[config.mk]
export PLATFORM = asap7
export DESIGN_NAME = exc_ctrl_flat
export DESIGN_NICKNAME = d
export VERILOG_FILES = /design/src/rtl/exc_ctrl_if.sv /design/src/rtl/exc_ctrl.sv /design/src/flat_wrapper.sv
export SDC_FILE = /design/constraint.sdc
export NUM_CORES = 1
export LEC_CHECK = 0
export BUFFER_PORTS_ARGS = -buffer_cell BUFx4_ASAP7_75t_R
export CAP_MARGIN = 0
export CORE_ASPECT_RATIO = 0.6
export CORE_MARGIN = 1
export CORE_UTILIZATION = 40
export CORNER = WC
export DETAILED_ROUTE_END_ITERATION = 10
export HOLD_SLACK_MARGIN = 3.0
export PLACE_DENSITY = 0.74
export SETUP_SLACK_MARGIN = 50.0
export SLEW_MARGIN = 20
export SYNTH_ARGS = -nofsm -noshare
export SYNTH_HDL_FRONTEND = slang
export SYNTH_SLANG_ARGS = --single-unit
export TNS_END_PERCENT = 1
[constraint.sdc]
# times in ps, capacitances in fF
create_clock -name clk -period 1200 [get_ports clk]
set_clock_uncertainty 15 [all_clocks]
set_input_delay 60 -clock clk [delete_from_list [all_inputs] [get_ports clk]]
set_output_delay 60 -clock clk [all_outputs]
set_load 2 [all_outputs]
[src/rtl/exc_ctrl_if.sv]
// Decoder/fetch/MRS-facing signal bundle of the exception controller.
// The core side (decoder, fetch, MRS datapath) uses master; exc_ctrl uses slave.
interface exc_ctrl_if;
  logic        instr_valid;
  logic [63:0] PC;
  logic        NotAnInstr;
  logic [3:0]  EStatus;
  logic        ERet;
  logic        IRQReq;
  logic        ExtIRQ;
  logic        IRQAck;
  logic        Exc;
  logic [63:0] ExcVector;
  logic        ERetTaken;
  logic [63:0] ELR;
  logic [3:0]  ESR;
  logic        InHandler;
  logic        DoubleFault;
  logic [1:0]  sysreg_sel;
  logic [63:0] sysreg_rdata;

  modport master (
    output instr_valid, PC, NotAnInstr, EStatus, ERet, IRQReq, sysreg_sel,
    input  ExtIRQ, IRQAck, Exc, ExcVector, ERetTaken, ELR, ESR, InHandler,
           DoubleFault, sysreg_rdata
  );

  modport slave (
    input  instr_valid, PC, NotAnInstr, EStatus, ERet, IRQReq, sysreg_sel,
    output ExtIRQ, IRQAck, Exc, ExcVector, ERetTaken, ELR, ESR, InHandler,
           DoubleFault, sysreg_rdata
  );
endinterface

[src/rtl/exc_ctrl.sv]
// Exception/interrupt controller: arbitrates invalid opcodes against external IRQs,
// captures ELR/ESR, redirects fetch to the handler vector and back on ERET.
module exc_ctrl #(
  parameter logic [63:0] VECTOR   = 64'h0000_0000_0000_00D8,
  parameter logic [3:0]  IRQ_CODE = 4'b0001
) (
  input  logic     clk,
  input  logic     reset,
  exc_ctrl_if.slave bus
);

  typedef enum logic [1:0] {RUN, ENTRY, HANDLER, RET} state_t;

  state_t      state, state_n;
  logic [63:0] elr, elr_n;
  logic [3:0]  esr, esr_n;
  logic        df, df_n;
  logic        cause_irq, cause_irq_n;
  logic        ext_irq, irq_ack, exc, eret_taken;

  always_ff @(posedge clk or negedge reset) begin
    if (!reset) begin
      state     <= RUN;
      elr       <= '0;
      esr       <= '0;
      df        <= 1'b0;
      cause_irq <= 1'b0;
    end else begin
      state     <= state_n;
      elr       <= elr_n;
      esr       <= esr_n;
      df        <= df_n;
      cause_irq <= cause_irq_n;
    end
  end

  always_comb begin
    state_n     = state;
    elr_n       = elr;
    esr_n       = esr;
    df_n        = df;
    cause_irq_n = cause_irq;
    ext_irq     = 1'b0;
    irq_ack     = 1'b0;
    exc         = 1'b0;
    eret_taken  = 1'b0;
    case (state)
      RUN: begin
        // ExtIRQ is combinational, so it is also gated by reset to stay silent while held.
        if (reset && bus.instr_valid) begin
          if (bus.NotAnInstr) begin
            elr_n       = bus.PC;
            esr_n       = bus.EStatus;
            cause_irq_n = 1'b0;
            state_n     = ENTRY;
          end else if (bus.IRQReq) begin
            elr_n       = bus.PC + 64'd4;
            esr_n       = IRQ_CODE;
            cause_irq_n = 1'b1;
            ext_irq     = 1'b1;
            state_n     = ENTRY;
          end else if (bus.ERet) begin
            elr_n       = bus.PC;
            esr_n       = 4'b0100;
            cause_irq_n = 1'b0;
            state_n     = ENTRY;
          end
        end
      end
      ENTRY: begin
        exc     = 1'b1;
        irq_ack = cause_irq;
        state_n = HANDLER;
      end
      HANDLER: begin
        // An invalid opcode wins over ERET, matching the RUN-state priority.
        if (bus.instr_valid && bus.NotAnInstr) begin
          df_n        = 1'b1;
          esr_n       = bus.EStatus;
          cause_irq_n = 1'b0;
          state_n     = ENTRY;
        end else if (bus.instr_valid && bus.ERet) begin
          state_n = RET;
        end
      end
      RET: begin
        eret_taken = 1'b1;
        state_n    = RUN;
      end
      default: state_n = RUN;
    endcase
  end

  assign bus.ExtIRQ      = ext_irq;
  assign bus.IRQAck      = irq_ack;
  assign bus.Exc         = exc;
  assign bus.ERetTaken   = eret_taken;
  assign bus.ExcVector   = VECTOR;
  assign bus.ELR         = elr;
  assign bus.ESR         = esr;
  assign bus.DoubleFault = df;
  assign bus.InHandler   = (state == ENTRY) || (state == HANDLER);

  always_comb begin
    bus.sysreg_rdata = '0;
    case (bus.sysreg_sel)
      2'b00:   bus.sysreg_rdata = elr;
      2'b01:   bus.sysreg_rdata = {60'b0, esr};
      2'b10:   bus.sysreg_rdata = {61'b0, df, bus.InHandler, bus.IRQReq};
      default: bus.sysreg_rdata = '0;
    endcase
  end

endmodule
[src/flat_wrapper.sv]
// flat-port wrapper written by rule: the top's interface ports become plain ports
module exc_ctrl_flat 
#(
  parameter logic [63:0] VECTOR   = 64'h0000_0000_0000_00D8,
  parameter logic [3:0]  IRQ_CODE = 4'b0001
)
  (clk, reset, bus_instr_valid, bus_PC, bus_NotAnInstr, bus_EStatus, bus_ERet, bus_IRQReq, bus_sysreg_sel, bus_ExtIRQ, bus_IRQAck, bus_Exc, bus_ExcVector, bus_ERetTaken, bus_ELR, bus_ESR, bus_InHandler, bus_DoubleFault, bus_sysreg_rdata);
  exc_ctrl_if bus_i ();
  input  logic clk;
  input  logic reset;
  input wire logic [$bits(bus_i.instr_valid)-1:0] bus_instr_valid;
  input wire logic [$bits(bus_i.PC)-1:0] bus_PC;
  input wire logic [$bits(bus_i.NotAnInstr)-1:0] bus_NotAnInstr;
  input wire logic [$bits(bus_i.EStatus)-1:0] bus_EStatus;
  input wire logic [$bits(bus_i.ERet)-1:0] bus_ERet;
  input wire logic [$bits(bus_i.IRQReq)-1:0] bus_IRQReq;
  input wire logic [$bits(bus_i.sysreg_sel)-1:0] bus_sysreg_sel;
  output wire logic [$bits(bus_i.ExtIRQ)-1:0] bus_ExtIRQ;
  output wire logic [$bits(bus_i.IRQAck)-1:0] bus_IRQAck;
  output wire logic [$bits(bus_i.Exc)-1:0] bus_Exc;
  output wire logic [$bits(bus_i.ExcVector)-1:0] bus_ExcVector;
  output wire logic [$bits(bus_i.ERetTaken)-1:0] bus_ERetTaken;
  output wire logic [$bits(bus_i.ELR)-1:0] bus_ELR;
  output wire logic [$bits(bus_i.ESR)-1:0] bus_ESR;
  output wire logic [$bits(bus_i.InHandler)-1:0] bus_InHandler;
  output wire logic [$bits(bus_i.DoubleFault)-1:0] bus_DoubleFault;
  output wire logic [$bits(bus_i.sysreg_rdata)-1:0] bus_sysreg_rdata;
  assign bus_i.instr_valid = bus_instr_valid;
  assign bus_i.PC = bus_PC;
  assign bus_i.NotAnInstr = bus_NotAnInstr;
  assign bus_i.EStatus = bus_EStatus;
  assign bus_i.ERet = bus_ERet;
  assign bus_i.IRQReq = bus_IRQReq;
  assign bus_i.sysreg_sel = bus_sysreg_sel;
  assign bus_ExtIRQ = bus_i.ExtIRQ;
  assign bus_IRQAck = bus_i.IRQAck;
  assign bus_Exc = bus_i.Exc;
  assign bus_ExcVector = bus_i.ExcVector;
  assign bus_ERetTaken = bus_i.ERetTaken;
  assign bus_ELR = bus_i.ELR;
  assign bus_ESR = bus_i.ESR;
  assign bus_InHandler = bus_i.InHandler;
  assign bus_DoubleFault = bus_i.DoubleFault;
  assign bus_sysreg_rdata = bus_i.sysreg_rdata;
  exc_ctrl #(.VECTOR(VECTOR), .IRQ_CODE(IRQ_CODE)) u_core (.clk(clk), .reset(reset), .bus(bus_i));
endmodule
# [Word-level counts from Yosys, hierarchy flattened]
# Index checks and enable logic that the tools add are counted.
[word_totals] register_bits=72 input_bits=76 output_inout_bits=202 word_cells=57
[op_classes] n_addsub=1 n_eq_ne=9 mux=30 n_reduce_logical=12
[op_table] op="64-bit two-way mux" count=3
[op_table] op="64-bit one-hot mux with 3 select lines" count=1
[op_table] op="64-bit by 3-bit adder with 64-bit output (second input constant)" count=1
[op_table] op="4-bit two-way mux" count=5
[op_table] op="1-bit two-way mux" count=12
[op_table] op="2-bit two-way mux" count=6
[op_table] op="2-bit one-hot mux with 4 select lines" count=1
[op_table] op="4-bit one-hot mux with 2 select lines" count=1
[op_table] op="2-bit == test (second input constant)" count=3
[op_table] op="3-bit AND reduction" count=2
[op_table] op="2-bit by 1-bit == test with 1-bit output (second input constant)" count=2
[op_table] op="2-bit zero test" count=2
[op_table] op="2-bit by 1-bit inequality test with 1-bit output (second input constant)" count=2
[op_table] op="4-bit inequality test (second input constant)" count=1
[op_table] op="4-bit AND reduction" count=1
[op_table] op="1-bit logical AND" count=3
[op_table] op="3-bit by 1-bit inequality test with 1-bit output (second input constant)" count=1
[op_table] op="3-bit nonzero test" count=1
[op_table] op="1-bit one-hot mux with 2 select lines" count=1
[op_table] op="2-bit AND reduction" count=1
[op_table] op="2-bit nonzero test" count=1
[op_table] op="1-bit logical OR" count=1

# [Longest topological paths before layout]
# Gate-level depths: netlist of run 1.
[logic_depth] word_depth=5 ltp_mapped=8

# [Worst setup path before layout of run 1]
# No wires, ideal clock.
[synth_timing] path_type="flip-flop to flip-flop" from="reg u_core.state[0]" to="reg u_core.elr[43], in the netlist u_core.bus.ELR[43]" setup_time_ps=34.9 t_arrival_ps=398.6 setup_slack_ps=751.5 stages_incl_launch_ff=7 path_buffers=3 path_cell_list="DFFASRHQNx1 AND4x1 BUFx2 NAND2x1 BUFx2 BUFx2 OA31x2"
[synth_between] elab_chain_cells=2
[synth_rtl] item="from (decl)" line="exc_ctrl.sv:14" source="state_t state, state_n;"
[synth_rtl] item="from (signal assigned)" line="exc_ctrl.sv:29" source="state <= state_n;"
[synth_rtl] item="2-bit zero test" line="exc_ctrl.sv:47" source="case (state)"
[synth_rtl] item="3-bit AND reduction (no source line)"
[synth_rtl] item="to (signal assigned)" line="exc_ctrl.sv:30" source="elr <= elr_n;"
[synth_rtl] item="to (decl)" line="exc_ctrl.sv:15" source="logic [63:0] elr, elr_n;"
# Every way passes these cells.
# A chain may end at the register's enable or synchronous reset.

# [Worst setup path in the final report of run 1]
[layout_timing] from="reg u_core.state[0]" to="out bus_ExtIRQ"
[layout_between] elab_chain_cells=2
[layout_rtl] item="2-bit zero test" line="exc_ctrl.sv:47"
[layout_rtl] item="1-bit two-way mux" line="exc_ctrl.sv:47"
[layout_rtl] item="to (decl)" line="flat_wrapper.sv:18" source="output wire logic [$bits(bus_i.ExtIRQ)-1:0] bus_ExtIRQ;"
# Every way passes these cells.

==> results of run 1 <==
worst min-delay path, stage by stage:
cell	delay (ps)
BUFx4	37
AOI21x1	16
OAI21x1	13
OA21x2	24
worst max path at each step:
stage / slack [ps] / depth (start not counted) / to / from
final: 524 / 4 / bus_ExtIRQ / u_core.state[0]
after global routing: 505 / 4 / bus_ExtIRQ / u_core.state[0]
after CTS: 527 / 4 / bus_ExtIRQ / u_core.state[0]
after detailed placement: 606 / 7 / u_core.bus.ELR[62] / reset
after global placement: 613 / 7 / u_core.bus.ELR[62] / reset
after floorplan: 751 / 6 / u_core.bus.ELR[43] / u_core.state[0]
routing by layer:
metal  vias up  wire length (µm)
M1        2992                 -
M2        4530              1100
M3         856              1140
M4         209               456
M5           2               169
M6           0                 0
M7           -                 0
layout make-up:
cell class	instances	area share (%)
clock buffer	11	1.12
inverter	94	3.47
clock inverter	5	0.382
tap	86	2.12
timing repair buffer	243	20.5
multi-input combinational	468	44.4
tie	136	5.02
sequential	72	23.0
cells in the mapped netlist, drive strengths merged (6+ instances only):
cell type	number
AND2	28
AND3	49
AND4	71
AND5	41
AO21	53
AOI21	22
AOI211	20
BUF	109
DFFASRHQN	72
INV	94
NAND2	11
NOR2	66
OA21	32
OA211	6
OA31	15
XOR2	24
report_power, final:
| part | switching [mW] | leakage [nW] | internal (mW) |
|---|---|---|---|
| Clock | 0.0220 | 30.8 | 0.0178 |
| Sequential | 0.0257 | 188 | 0.0982 |
| Combinational | 0.0881 | 1060 | 0.109 |
what timing repair did:
action | CTS | global route
endpoints found under the setup margin | 0 | 0
endpoints found under the hold margin | 60 | 1
hold buffers | 22 | 1
state kept, by name, summed over array words and instances, names as in the netlist:
register                flops
u_core.bus.ESR              4
u_core.bus.ELR             64
u_core.bus.DoubleFault      1
u_core.cause_irq            1
u_core.state                2
kinds of logic after synthesis:
group / Yosys count
and+or+nand+nor: 281
buffers and inverters: 203
AOI/OAI and AO/OA: 158
DFF: 72
xor gates and xnor gates: 29
other: 2
per-stage QoR:
stage / instances / total power, mW / util, % / worst slack, ps / hold slack [ps]
detailed placement: 1076 / 0.323 / 50.7 / 606 / 82.5
global route: 1115 / 0.375 / 52.2 / 505 / 5.87
floorplan: 879 / 0.241 / - / 751 / 16.8
finish: 1115 / 0.363 / 52.2 / 524 / 11.1
global placement: 1074 / 0.322 / 50.5 / 613 / 79.7
CTS: 1114 / 0.363 / 52.2 / 527 / 4.05
==> metrics.txt, run 1 <==
# TYPE chip_impl_metric gauge
chip_impl_info{name="run_status",value="complete, no violations"} 1
chip_impl_metric{name="drtPass1Iterations",unit=""} 4
chip_impl_info{name="worstReg2RegEnd",value="u_core.bus.ELR[37]"} 1
chip_impl_metric{name="postCtsSetupRepairBufs",unit=""} 0
chip_impl_metric{name="finalMaxSlewViolations",unit=""} 0
chip_impl_metric{name="layout.area.seq",unit="µm²"} 27.3
chip_impl_info{name="worstSetupEndpointType",value="primary output"} 1
chip_impl_metric{name="cp.buffers_inverters",unit=""} 2
chip_impl_metric{name="timing_hold_violations_final",unit=""} 0
chip_impl_metric{name="detail_route.wl_per_cell",unit="µm"} 2.57
chip_impl_metric{name="r2r_setup_slack",unit="ps"} 629
chip_impl_metric{name="post_synth_fa_ha_maj_area_fraction",unit="%"} 0
chip_impl_metric{name="final.setup.tns",unit="ps"} 0
chip_impl_metric{name="max_freq",unit="MHz"} 1480
chip_impl_info{name="hold_path_class",value="in2reg"} 1
chip_impl_metric{name="i_o_pin_total",unit=""} 278
chip_impl_metric{name="layout_fillers",unit=""} 1223
chip_impl_info{name="cts_tree",value="done"} 1
chip_impl_info{name="main_combinational_cell_family_by_area_after_synthesis",value="simple AND/OR/NAND/NOR gates"} 1
chip_impl_metric{name="coreArea",unit="µm²"} 227
chip_impl_metric{name="worst-slew-pin-transition",unit="ps"} 246
chip_impl_info{name="layout_commonest_cell",value="BUFx4"} 1
chip_impl_metric{name="fp.dieArea",unit="µm²"} 297
chip_impl_metric{name="number_of_global_route_vias_before_repair",unit=""} 7446
chip_impl_metric{name="global_route.usage.m4",unit="%"} 5.10
chip_impl_metric{name="finalWirelength",unit="mm"} 2.87
chip_impl_metric{name="floorplan.rows",unit=""} 43
chip_impl_metric{name="timing.final.crit_share",unit="%"} 56.3
chip_impl_metric{name="postSynthCellCount",unit=""} 745
chip_impl_metric{name="holdPathStages",unit=""} 4
chip_impl_metric{name="final_period_minus_worst_setup_slack",unit="ps"} 676
chip_impl_metric{name="cts_max_level",unit=""} 3
chip_impl_metric{name="vias",unit=""} 8589
chip_impl_info{name="worstHoldStart",value="bus_PC[7]"} 1
chip_impl_metric{name="power.ir.vdd_worst",unit="µV"} 1110
chip_impl_metric{name="floorplan.initialDensity",unit="%"} 40.6
chip_impl_info{name="startpoint_type",value="flop"} 1
chip_impl_metric{name="yosys.area_share.simple",unit="%"} 30.7
chip_impl_metric{name="sequential_element_share_of_the_synthesized_area",unit="%"} 29.6
chip_impl_metric{name="use_m2",unit="%"} 29.0
chip_impl_metric{name="nets",unit=""} 1100
chip_impl_metric{name="synthXorXnorAreaFrac",unit="%"} 5.04
chip_impl_metric{name="grt_max_degree",unit=""} 78
chip_impl_info{name="root_buffer_selected_by_cts",value="BUFx4"} 1
chip_impl_metric{name="multi_input_area",unit="µm²"} 52.5
chip_impl_metric{name="postLayoutCellArea",unit="µm²"} 118
chip_impl_metric{name="io_buffers",unit=""} 213
chip_impl_metric{name="count_of_synthesis_stage_warnings_from_yosys",unit=""} 1
chip_impl_metric{name="ys_seq_elements",unit=""} 72
chip_impl_metric{name="grt_pass1_wl",unit="mm"} 4.19
chip_impl_metric{name="cts-root-to-sink-buffers",unit=""} 2
chip_impl_metric{name="die_h",unit="µm"} 13.8
chip_impl_metric{name="detailed_place.area",unit="µm²"} 115
chip_impl_metric{name="data_arrival_time_of_the_critical_path",unit="ps"} 601
chip_impl_info{name="leading_register_cell_type_out_of_synthesis",value="DFFASRHQNx1"} 1
chip_impl_metric{name="layout-drive-gt1-share",unit="%"} 37.9
chip_impl_info{name="timing.critical_path.cells",value="AND4x1, BUFx2, AND3x1, BUFx4"} 1
chip_impl_metric{name="synthesis.area_per_instance",unit="µm²"} 0.124
chip_impl_metric{name="reg2regPathDepth",unit=""} 6
chip_impl_metric{name="detailedPlacementHpwl",unit="mm"} 2.26
chip_impl_info{name="synth.largest_area_cell",value="DFFASRHQNx1"} 1
chip_impl_info{name="worst_flop_to_flop_path_startpoint",value="u_core.state[0]"} 1
chip_impl_info{name="gr-max-usage-layer",value="M2"} 1
chip_impl_metric{name="die_w",unit="µm"} 21.6
chip_impl_metric{name="gp_routability_congestion",unit=""} 0.631
chip_impl_metric{name="worstPathMaxFanout",unit=""} 34
chip_impl_info{name="ys_top_cells_by_area",value="DFFASRHQNx1 30%, BUFx2 7.8%, AND4x1 6.6%"} 1
chip_impl_metric{name="required",unit="ps"} 1125
chip_impl_metric{name="slowest_delay",unit="ps"} 140
chip_impl_info{name="timing_worst_setup_path_type",value="reg2out"} 1
chip_impl_metric{name="worstSkewPairLatency",unit="ps"} 97
chip_impl_metric{name="yosys.cell_types.count",unit=""} 34
chip_impl_info{name="rsz0062_at_grt",value="false"} 1
chip_impl_metric{name="cts_clk_pin_slew_worst_paths",unit="ps"} 39
chip_impl_metric{name="detail_route.iter0.violations",unit=""} 281
chip_impl_info{name="whs_endpoint",value="u_core.bus.ELR[7]"} 1
chip_impl_metric{name="max_slew_margin",unit="%"} 23.0
chip_impl_metric{name="detail_route.drc_violations",unit=""} 0
chip_impl_metric{name="antenna_cells_inserted",unit=""} 0
chip_impl_metric{name="asyncSetResetFlopFracSynth",unit="%"} 100
chip_impl_metric{name="grt_remaining_overflow",unit=""} 0
chip_impl_info{name="final_cell_mix",value="222 x BUFx4, 94 x INVx1, 76 x TIEHIx1, 72 x DFFASRHQNx1, 66 x NOR2x1"} 1
chip_impl_metric{name="area_growth",unit="%"} 28.4
chip_impl_metric{name="setup_viol_count_final",unit=""} 0
chip_impl_metric{name="post_cts_resized",unit=""} 0
chip_impl_metric{name="complex_gate_fraction_of_the_synthesized_area",unit="%"} 21.2
chip_impl_metric{name="viasPerCell",unit=""} 7.70
chip_impl_metric{name="grt_usage",unit="%"} 11.3
chip_impl_metric{name="grt.m3_usage",unit="%"} 18.3
chip_impl_metric{name="power-per-cell-area",unit="nW/µm²"} 3060
chip_impl_metric{name="post-synth-top-area-fraction",unit="%"} 29.6
chip_impl_metric{name="ant_nets",unit=""} 0
chip_impl_metric{name="cts_num_sinks",unit=""} 72
chip_impl_metric{name="synth.cell_area",unit="µm²"} 92.2
chip_impl_metric{name="drv.max_cap_violation_count",unit=""} 0
chip_impl_info{name="crit_family",value="simple AND/OR/NAND/NOR gates"} 1
chip_impl_metric{name="cts_buffers",unit=""} 9
chip_impl_info{name="slowest_stage_cell_crit_path",value="BUFx2"} 1
chip_impl_metric{name="power_leakage",unit="nW"} 1280
Note: power is estimated with default switching activity, not from simulation.
==> run 2: changes to the inputs <==
==> constraint.sdc (replaced) <==
# times in ps, capacitances in fF
create_clock -name clk -period 700 [get_ports clk]
set_clock_uncertainty 15 [all_clocks]
set_input_delay 35 -clock clk [delete_from_list [all_inputs] [get_ports clk]]
set_output_delay 35 -clock clk [all_outputs]
set_load 2 [all_outputs]
==> metrics.txt, run 2 (synthesis results as in run 1) <==
# TYPE chip_impl_metric gauge
chip_impl_metric{name="reg2regPathDepth",unit=""} 6
chip_impl_metric{name="cts_clk_pin_slew_worst_paths",unit="ps"} 36
chip_impl_metric{name="finalWirelength",unit="mm"} 2.98
chip_impl_metric{name="timing.final.crit_share",unit="%"} 78.9
chip_impl_metric{name="data_arrival_time_of_the_critical_path",unit="ps"} 502
chip_impl_info{name="run_status",value="complete, no violations"} 1
chip_impl_metric{name="ant_nets",unit=""} 0
chip_impl_metric{name="antenna_cells_inserted",unit=""} 0
chip_impl_metric{name="grt_pass1_wl",unit="mm"} 4.39
chip_impl_info{name="hold_path_class",value="in2reg"} 1
chip_impl_metric{name="cp.buffers_inverters",unit=""} 2
chip_impl_metric{name="vias",unit=""} 8778
chip_impl_info{name="timing_worst_setup_path_type",value="reg2out"} 1
chip_impl_metric{name="global_route.usage.m4",unit="%"} 5.99
chip_impl_metric{name="path_depth",unit=""} 4
chip_impl_metric{name="routedLengthm2",unit="mm"} 1.11
chip_impl_metric{name="r2r_setup_slack",unit="ps"} 193
chip_impl_metric{name="detail_route.drc_violations",unit=""} 0
chip_impl_metric{name="max_slew_margin",unit="%"} 34.3
chip_impl_metric{name="detailedPlacementHpwl",unit="mm"} 2.31
chip_impl_info{name="slowest_stage_cell_crit_path",value="DFFASRHQNx1"} 1
chip_impl_metric{name="wl_m4",unit="µm"} 505
chip_impl_metric{name="layout_fillers",unit=""} 1244
chip_impl_metric{name="die_h",unit="µm"} 13.8
chip_impl_info{name="worst_setup_path_startpoint",value="u_core.state[0]"} 1
chip_impl_metric{name="grt_usage",unit="%"} 11.8
chip_impl_metric{name="worstSkewPairLatency",unit="ps"} 94
chip_impl_metric{name="detailed_place.area",unit="µm²"} 115
chip_impl_metric{name="timing_hold_violations_final",unit=""} 0
chip_impl_metric{name="area_growth",unit="%"} 32.7
chip_impl_info{name="worstHoldStart",value="bus_PC[40]"} 1
chip_impl_info{name="root_buffer_selected_by_cts",value="BUFx4"} 1
chip_impl_metric{name="place_inst",unit=""} 1078
chip_impl_info{name="final_cell_mix",value="222 x BUFx4, 94 x INVx1, 80 x BUFx2, 76 x TIEHIx1, 72 x DFFASRHQNx1"} 1
chip_impl_metric{name="max_freq",unit="MHz"} 1810
chip_impl_metric{name="die_w",unit="µm"} 21.6
chip_impl_metric{name="fp.dieArea",unit="µm²"} 297
chip_impl_info{name="cts_tree",value="done"} 1
chip_impl_metric{name="setup_viol_count_final",unit=""} 0
chip_impl_metric{name="nets",unit=""} 1152
chip_impl_metric{name="layout.area.seq",unit="µm²"} 27.3
chip_impl_metric{name="grt.m3_usage",unit="%"} 19.6
chip_impl_metric{name="cts_buffers",unit=""} 9
chip_impl_metric{name="m3RoutedLength",unit="mm"} 1.21
chip_impl_metric{name="finalMaxSlewViolations",unit=""} 0
chip_impl_metric{name="detail_route.wl_per_cell",unit="µm"} 2.55
chip_impl_metric{name="multi_input_area",unit="µm²"} 52.5
chip_impl_info{name="timing.critical_path.cells",value="AND4x1, BUFx2, AND3x1, BUFx4"} 1
chip_impl_metric{name="i_o_pin_total",unit=""} 278
chip_impl_metric{name="use_m2",unit="%"} 29.3
chip_impl_metric{name="final.setup.tns",unit="ps"} 0
chip_impl_info{name="worstSetupEndpointType",value="primary output"} 1
chip_impl_info{name="layout_commonest_cell",value="BUFx4"} 1
chip_impl_info{name="worst_flop_to_flop_path_startpoint",value="u_core.state[0]"} 1
chip_impl_metric{name="coreArea",unit="µm²"} 227
chip_impl_info{name="worstReg2RegEnd",value="u_core.bus.ESR[2]"} 1
chip_impl_metric{name="cts_max_level",unit=""} 3
chip_impl_metric{name="viasPerCell",unit=""} 7.52
chip_impl_metric{name="slowest_delay",unit="ps"} 124
chip_impl_metric{name="drv.max_cap_violation_count",unit=""} 0
chip_impl_metric{name="post_cts_resized",unit=""} 0
chip_impl_info{name="rsz0062_at_grt",value="false"} 1
chip_impl_info{name="setup.worst_path.end",value="bus_ExtIRQ"} 1
chip_impl_metric{name="power.ir.vdd_worst",unit="µV"} 2070
chip_impl_metric{name="cts_num_sinks",unit=""} 72
chip_impl_info{name="startpoint_type",value="flop"} 1
chip_impl_metric{name="grt_max_degree",unit=""} 73
chip_impl_metric{name="cts-root-to-sink-buffers",unit=""} 2
chip_impl_metric{name="io_buffers",unit=""} 213
chip_impl_metric{name="floorplan.initialDensity",unit="%"} 40.6
chip_impl_metric{name="final_period_minus_worst_setup_slack",unit="ps"} 552
chip_impl_metric{name="postLayoutCellArea",unit="µm²"} 122
chip_impl_metric{name="grt_remaining_overflow",unit=""} 0
chip_impl_info{name="gr-max-usage-layer",value="M2"} 1
chip_impl_metric{name="floorplan.rows",unit=""} 43
chip_impl_metric{name="detail_route.iter0.violations",unit=""} 250
chip_impl_metric{name="gp_routability_congestion",unit=""} 0.651
chip_impl_info{name="crit_family",value="buffers and inverters"} 1
chip_impl_metric{name="final-instance-count-excl-fill",unit=""} 1167
chip_impl_metric{name="worstPathMaxFanout",unit=""} 25
chip_impl_metric{name="drtPass1Iterations",unit=""} 4
chip_impl_metric{name="layout-drive-gt1-share",unit="%"} 40.9
chip_impl_metric{name="power-per-cell-area",unit="nW/µm²"} 5180
chip_impl_metric{name="number_of_flip_flops_in_the_largest_register",unit=""} 64
chip_impl_metric{name="number_of_global_route_vias_before_repair",unit=""} 7744
chip_impl_metric{name="power_leakage",unit="nW"} 1330
chip_impl_metric{name="worst-slew-pin-transition",unit="ps"} 210
chip_impl_metric{name="required",unit="ps"} 650
-- run 2: changes by cell type in the layout (fill, tap and decap cells not counted) --
cell,previous run,this run
INVx4,2,0
INVx5,2,0
BUFx6f,0,3
BUFx3,2,1
INVx3,1,0
BUFx8,0,1
BUFx5,1,0
BUFx2,25,80
-- run 2: metal layers --
metal / part of all wire [%] / up-vias
M1: - / 3096
M2: 37 / 4614
M3: 40 / 877
M4: 17 / 189
M5: 5.2 / 2
M6: 0 / 0
M7: 0 / -
-- run 2: how the worst min path moves through the flow --
stage	endpoint	cells past startpoint
2_1_floorplan	u_core.bus.DoubleFault	0
3_3_place_gp	u_core.bus.ELR[49]	3
3_5_place_dp	u_core.bus.ELR[49]	3
4_1_cts	u_core.bus.ELR[38]	4
5_1_grt	u_core.bus.ELR[21]	3
6_report	u_core.bus.ELR[40]	3
-- run 2: what timing repair did --
item	in CTS	in global routing
hold buffers	66	7
endpoints found under the hold margin	123	7
setup buffers	0	0
-- run 2: tightest hold or removal path, cell delays in order --
cell	delay, ps
BUFx4	32
XOR2x2	43
OA21x2	35
-- run 2: power breakdown --
part           internal [mW]  total (mW)  switching, mW
Clock                 0.0426      0.0769         0.0342
Sequential             0.168       0.212         0.0431
Combinational          0.191       0.346          0.154
-- run 2: layout make-up --
class                   instances  share of cell area (%)
clock buffers                  16                    1.68
flip-flops and latches         72                    22.3
multi-input cells             468                    42.9
inverters                      94                    3.36
well taps                      86                    2.05
tie cells                     136                    4.86
repair buffers                295                    22.8
-- run 2: per-stage QoR --
| step | utilization (%) | worst slack, ps | power, mW | hold slack (ps) |
|---|---|---|---|---|
| 2_1_floorplan | - | 251 | 0.413 | -8.25 |
| 3_3_place_gp | 50.7 | 214 | 0.550 | 78.0 |
| 3_5_place_dp | 50.7 | 206 | 0.553 | 78.1 |
| 4_1_cts | 53.7 | 139 | 0.635 | 3.53 |
| 5_1_grt | 53.9 | 123 | 0.656 | 3.30 |
| 6_report | 53.9 | 148 | 0.635 | 8.31 |
==> run 3: changes to the inputs <==
--- a/config.mk
+++ b/config.mk
@@ -13,7 +13,7 @@
 export CORNER = WC
 export DETAILED_ROUTE_END_ITERATION = 10
 export HOLD_SLACK_MARGIN = 3.0
-export PLACE_DENSITY = 0.74
+export PLACE_DENSITY = 0.76
 export SETUP_SLACK_MARGIN = 50.0
 export SLEW_MARGIN = 20
 export SYNTH_ARGS = -nofsm -noshare
==> constraint.sdc (replaced) <==
# times in ps, capacitances in fF
create_clock -name clk -period 460 [get_ports clk]
set_clock_uncertainty 15 [all_clocks]
set_input_delay 23 -clock clk [delete_from_list [all_inputs] [get_ports clk]]
set_output_delay 23 -clock clk [all_outputs]
set_load 2 [all_outputs]
==> metrics.txt, run 3 (synthesis results as in run 1) <==
# TYPE chip_impl_metric gauge
chip_impl_info{name="run_status",value="complete, no violations"} 1
chip_impl_metric{name="cts-root-to-sink-buffers",unit=""} 2
chip_impl_info{name="root_buffer_selected_by_cts",value="BUFx4"} 1
chip_impl_metric{name="detail_route.drc_violations",unit=""} 0
chip_impl_metric{name="coreArea",unit="µm²"} 227
chip_impl_metric{name="final-instance-count-excl-fill",unit=""} 1221
chip_impl_metric{name="power.ir.vdd_worst",unit="µV"} 3030
chip_impl_metric{name="ant_nets",unit=""} 0
chip_impl_metric{name="power-per-cell-area",unit="nW/µm²"} 7610
chip_impl_metric{name="die_w",unit="µm"} 21.6
chip_impl_metric{name="use_m2",unit="%"} 30.5
chip_impl_metric{name="power_leakage",unit="nW"} 1410
chip_impl_metric{name="worstSkewPairLatency",unit="ps"} 97
chip_impl_info{name="layout_commonest_cell",value="BUFx4"} 1
chip_impl_metric{name="place_inst",unit=""} 1101
chip_impl_metric{name="routedLengthm2",unit="mm"} 1.14
chip_impl_info{name="startpoint_type",value="flop"} 1
chip_impl_metric{name="drtPass1Iterations",unit=""} 4
chip_impl_metric{name="timing_hold_violations_final",unit=""} 0
chip_impl_info{name="timing.critical_path.cells",value="BUFx3, XOR2x2, NOR2x1, AO21x1, OAI22x1, BUFx6f"} 1
chip_impl_metric{name="timing.final.crit_share",unit="%"} 96.3
chip_impl_metric{name="i_o_pin_total",unit=""} 278
chip_impl_info{name="gr-max-usage-layer",value="M2"} 1
chip_impl_metric{name="detail_route.iter0.violations",unit=""} 190
chip_impl_metric{name="layout_fillers",unit=""} 1204
chip_impl_metric{name="setup_viol_count_final",unit=""} 0
chip_impl_info{name="worstSetupEndpointType",value="primary output"} 1
chip_impl_info{name="cts_tree",value="done"} 1
chip_impl_metric{name="detail_route.wl_per_cell",unit="µm"} 2.50
chip_impl_metric{name="layout-drive-gt1-share",unit="%"} 43.8
chip_impl_metric{name="final.setup.tns",unit="ps"} 0
chip_impl_metric{name="cts_num_sinks",unit=""} 72
chip_impl_info{name="crit_family",value="flip-flops"} 1
chip_impl_metric{name="power.switching_fraction",unit="%"} 37.8
chip_impl_metric{name="detailedPlacementHpwl",unit="mm"} 2.36
chip_impl_metric{name="p_int",unit="mW"} 0.597
chip_impl_metric{name="number_of_global_route_vias_before_repair",unit=""} 8091
chip_impl_metric{name="power_share_of_the_sequential_group",unit="%"} 33.4
chip_impl_metric{name="area_growth",unit="%"} 37.1
chip_impl_metric{name="required",unit="ps"} 422
chip_impl_metric{name="floorplan.rows",unit=""} 43
chip_impl_metric{name="cts_clk_pin_slew_worst_paths",unit="ps"} 40
chip_impl_metric{name="finish.utilization",unit="%"} 55.7
chip_impl_metric{name="grt_remaining_overflow",unit=""} 0
chip_impl_metric{name="worst-slew-pin-transition",unit="ps"} 222
chip_impl_metric{name="cp.buffers_inverters",unit=""} 2
chip_impl_metric{name="viasPerCell",unit=""} 7.41
chip_impl_metric{name="fp.dieArea",unit="µm²"} 297
chip_impl_metric{name="data_arrival_time_of_the_critical_path",unit="ps"} 405
chip_impl_metric{name="wl_m4",unit="µm"} 531
chip_impl_metric{name="global_route.usage.m4",unit="%"} 6.66
chip_impl_metric{name="drv.max_cap_violation_count",unit=""} 0
chip_impl_metric{name="pwr-share-clk",unit="%"} 10.1
chip_impl_metric{name="max_slew_margin",unit="%"} 30.7
chip_impl_metric{name="die_h",unit="µm"} 13.8
chip_impl_metric{name="finalWirelength",unit="mm"} 3.05
chip_impl_metric{name="number_of_flip_flops_in_the_largest_register",unit=""} 64
chip_impl_metric{name="grt_usage",unit="%"} 12.2
chip_impl_metric{name="vias",unit=""} 9051
chip_impl_metric{name="cts_max_level",unit=""} 3
chip_impl_metric{name="max_freq",unit="MHz"} 2260
chip_impl_metric{name="nets",unit=""} 1206
chip_impl_metric{name="m3RoutedLength",unit="mm"} 1.26
chip_impl_info{name="rsz0062_at_grt",value="true"} 1
chip_impl_metric{name="cts_buffers",unit=""} 9
chip_impl_metric{name="floorplan.initialDensity",unit="%"} 40.6
chip_impl_info{name="hold_path_class",value="in2async"} 1
chip_impl_metric{name="slowest_delay",unit="ps"} 102
chip_impl_metric{name="finalMaxSlewViolations",unit=""} 0
chip_impl_metric{name="worstPathMaxFanout",unit=""} 2
chip_impl_metric{name="power_frac_comb",unit="%"} 56.5
chip_impl_metric{name="grt_max_degree",unit=""} 73
chip_impl_metric{name="grt_pass1_wl",unit="mm"} 4.52
chip_impl_metric{name="gp_routability_congestion",unit=""} 0.634
chip_impl_info{name="final_cell_mix",value="222 x BUFx4, 124 x BUFx2, 94 x INVx1, 76 x TIEHIx1, 72 x DFFASRHQNx1"} 1
chip_impl_metric{name="power.net_switching",unit="mW"} 0.364
chip_impl_metric{name="post-layout-total-power",unit="mW"} 0.962
chip_impl_metric{name="grt.m3_usage",unit="%"} 20.4
chip_impl_metric{name="antenna_cells_inserted",unit=""} 0
chip_impl_info{name="timing_worst_setup_path_type",value="reg2out"} 1
chip_impl_metric{name="io_buffers",unit=""} 213
chip_impl_metric{name="final_period_minus_worst_setup_slack",unit="ps"} 443
chip_impl_info{name="slowest_stage_cell_crit_path",value="DFFASRHQNx1"} 1
==> run 3: changes by cell type in the layout (fill, tap and decap cells not counted), sizes merged <==
cell / previous run / this run
BUF: 311 / 359
INV: 94 / 100
==> run 3: path summary, 6_finish.rpt <==
path | startpoint | endpoint | slack, ps | cells past startpoint
worst min register to register | u_core.bus.ESR[0] | u_core.bus.ESR[0] | 81 | 1
min in group clk | bus_EStatus[2] | u_core.bus.ESR[2] | 8 | 5
worst max-delay path | u_core.state[0] | bus_sysreg_rdata[1] | 17 | 6
worst min-delay path | reset | u_core.bus.DoubleFault | 5 | 3
worst max register to register | u_core.state[0] | u_core.bus.ELR[26] | 29 | 6
max in group asynchronous | reset | u_core.bus.ELR[45] | 352 | 3
==> run 3: stage by stage <==
stage	setup WS (ps)	area, µm²	hold WS [ps]
after floorplan	37.2	98.3	-20.2
after global placement	25.7	117	66.7
after detailed placement	17.8	117	66.7
after CTS	19.3	126	3.39
after global routing	1.66	126	3.42
final	16.9	126	5.18
==> run 3: cell type report <==
type / count / area [µm²] / area share [%]
inverters: 94 / 4.11 / 3.25
clock inverters: 6 / 0.525 / 0.415
multi-input cells: 468 / 52.6 / 41.6
tie cells: 136 / 5.95 / 4.71
repair buffers: 349 / 32.3 / 25.6
well taps: 86 / 2.51 / 1.98
clock buffers: 10 / 1.09 / 0.865
flip-flops and latches: 72 / 27.3 / 21.6
==> run 3: repair_timing <==
item	CTS	global route
endpoints found under the setup margin	38	26
pin swaps	1	0
endpoints found under the hold margin	141	6
setup buffers	3	0
gates resized for setup	10	1
gates cloned	1	0
hold buffers	94	6
==> run 3: metal layers <==
layer | share of wire (%) | up-vias
M2 | 37 | 4695
M7 | 0 | -
M4 | 17 | 180
M5 | 4.0 | 2
M3 | 41 | 970
M1 | - | 3204
M6 | 0.033 | 0
==> run 3: worst min-delay path, delay by kind of cell <==
kind	cells	cell delay [ps]
buffers and inverters	3	153
==> run 3: power groups by stage <==
stage                     clock [mW]  sequential [mW]  combinational (mW)
after global placement             0            0.322               0.520
after detailed placement           0            0.321               0.525
after CTS                     0.0971            0.319               0.543
final                         0.0971            0.321               0.544
after floorplan                    0            0.310               0.319
after global routing           0.103            0.325               0.568
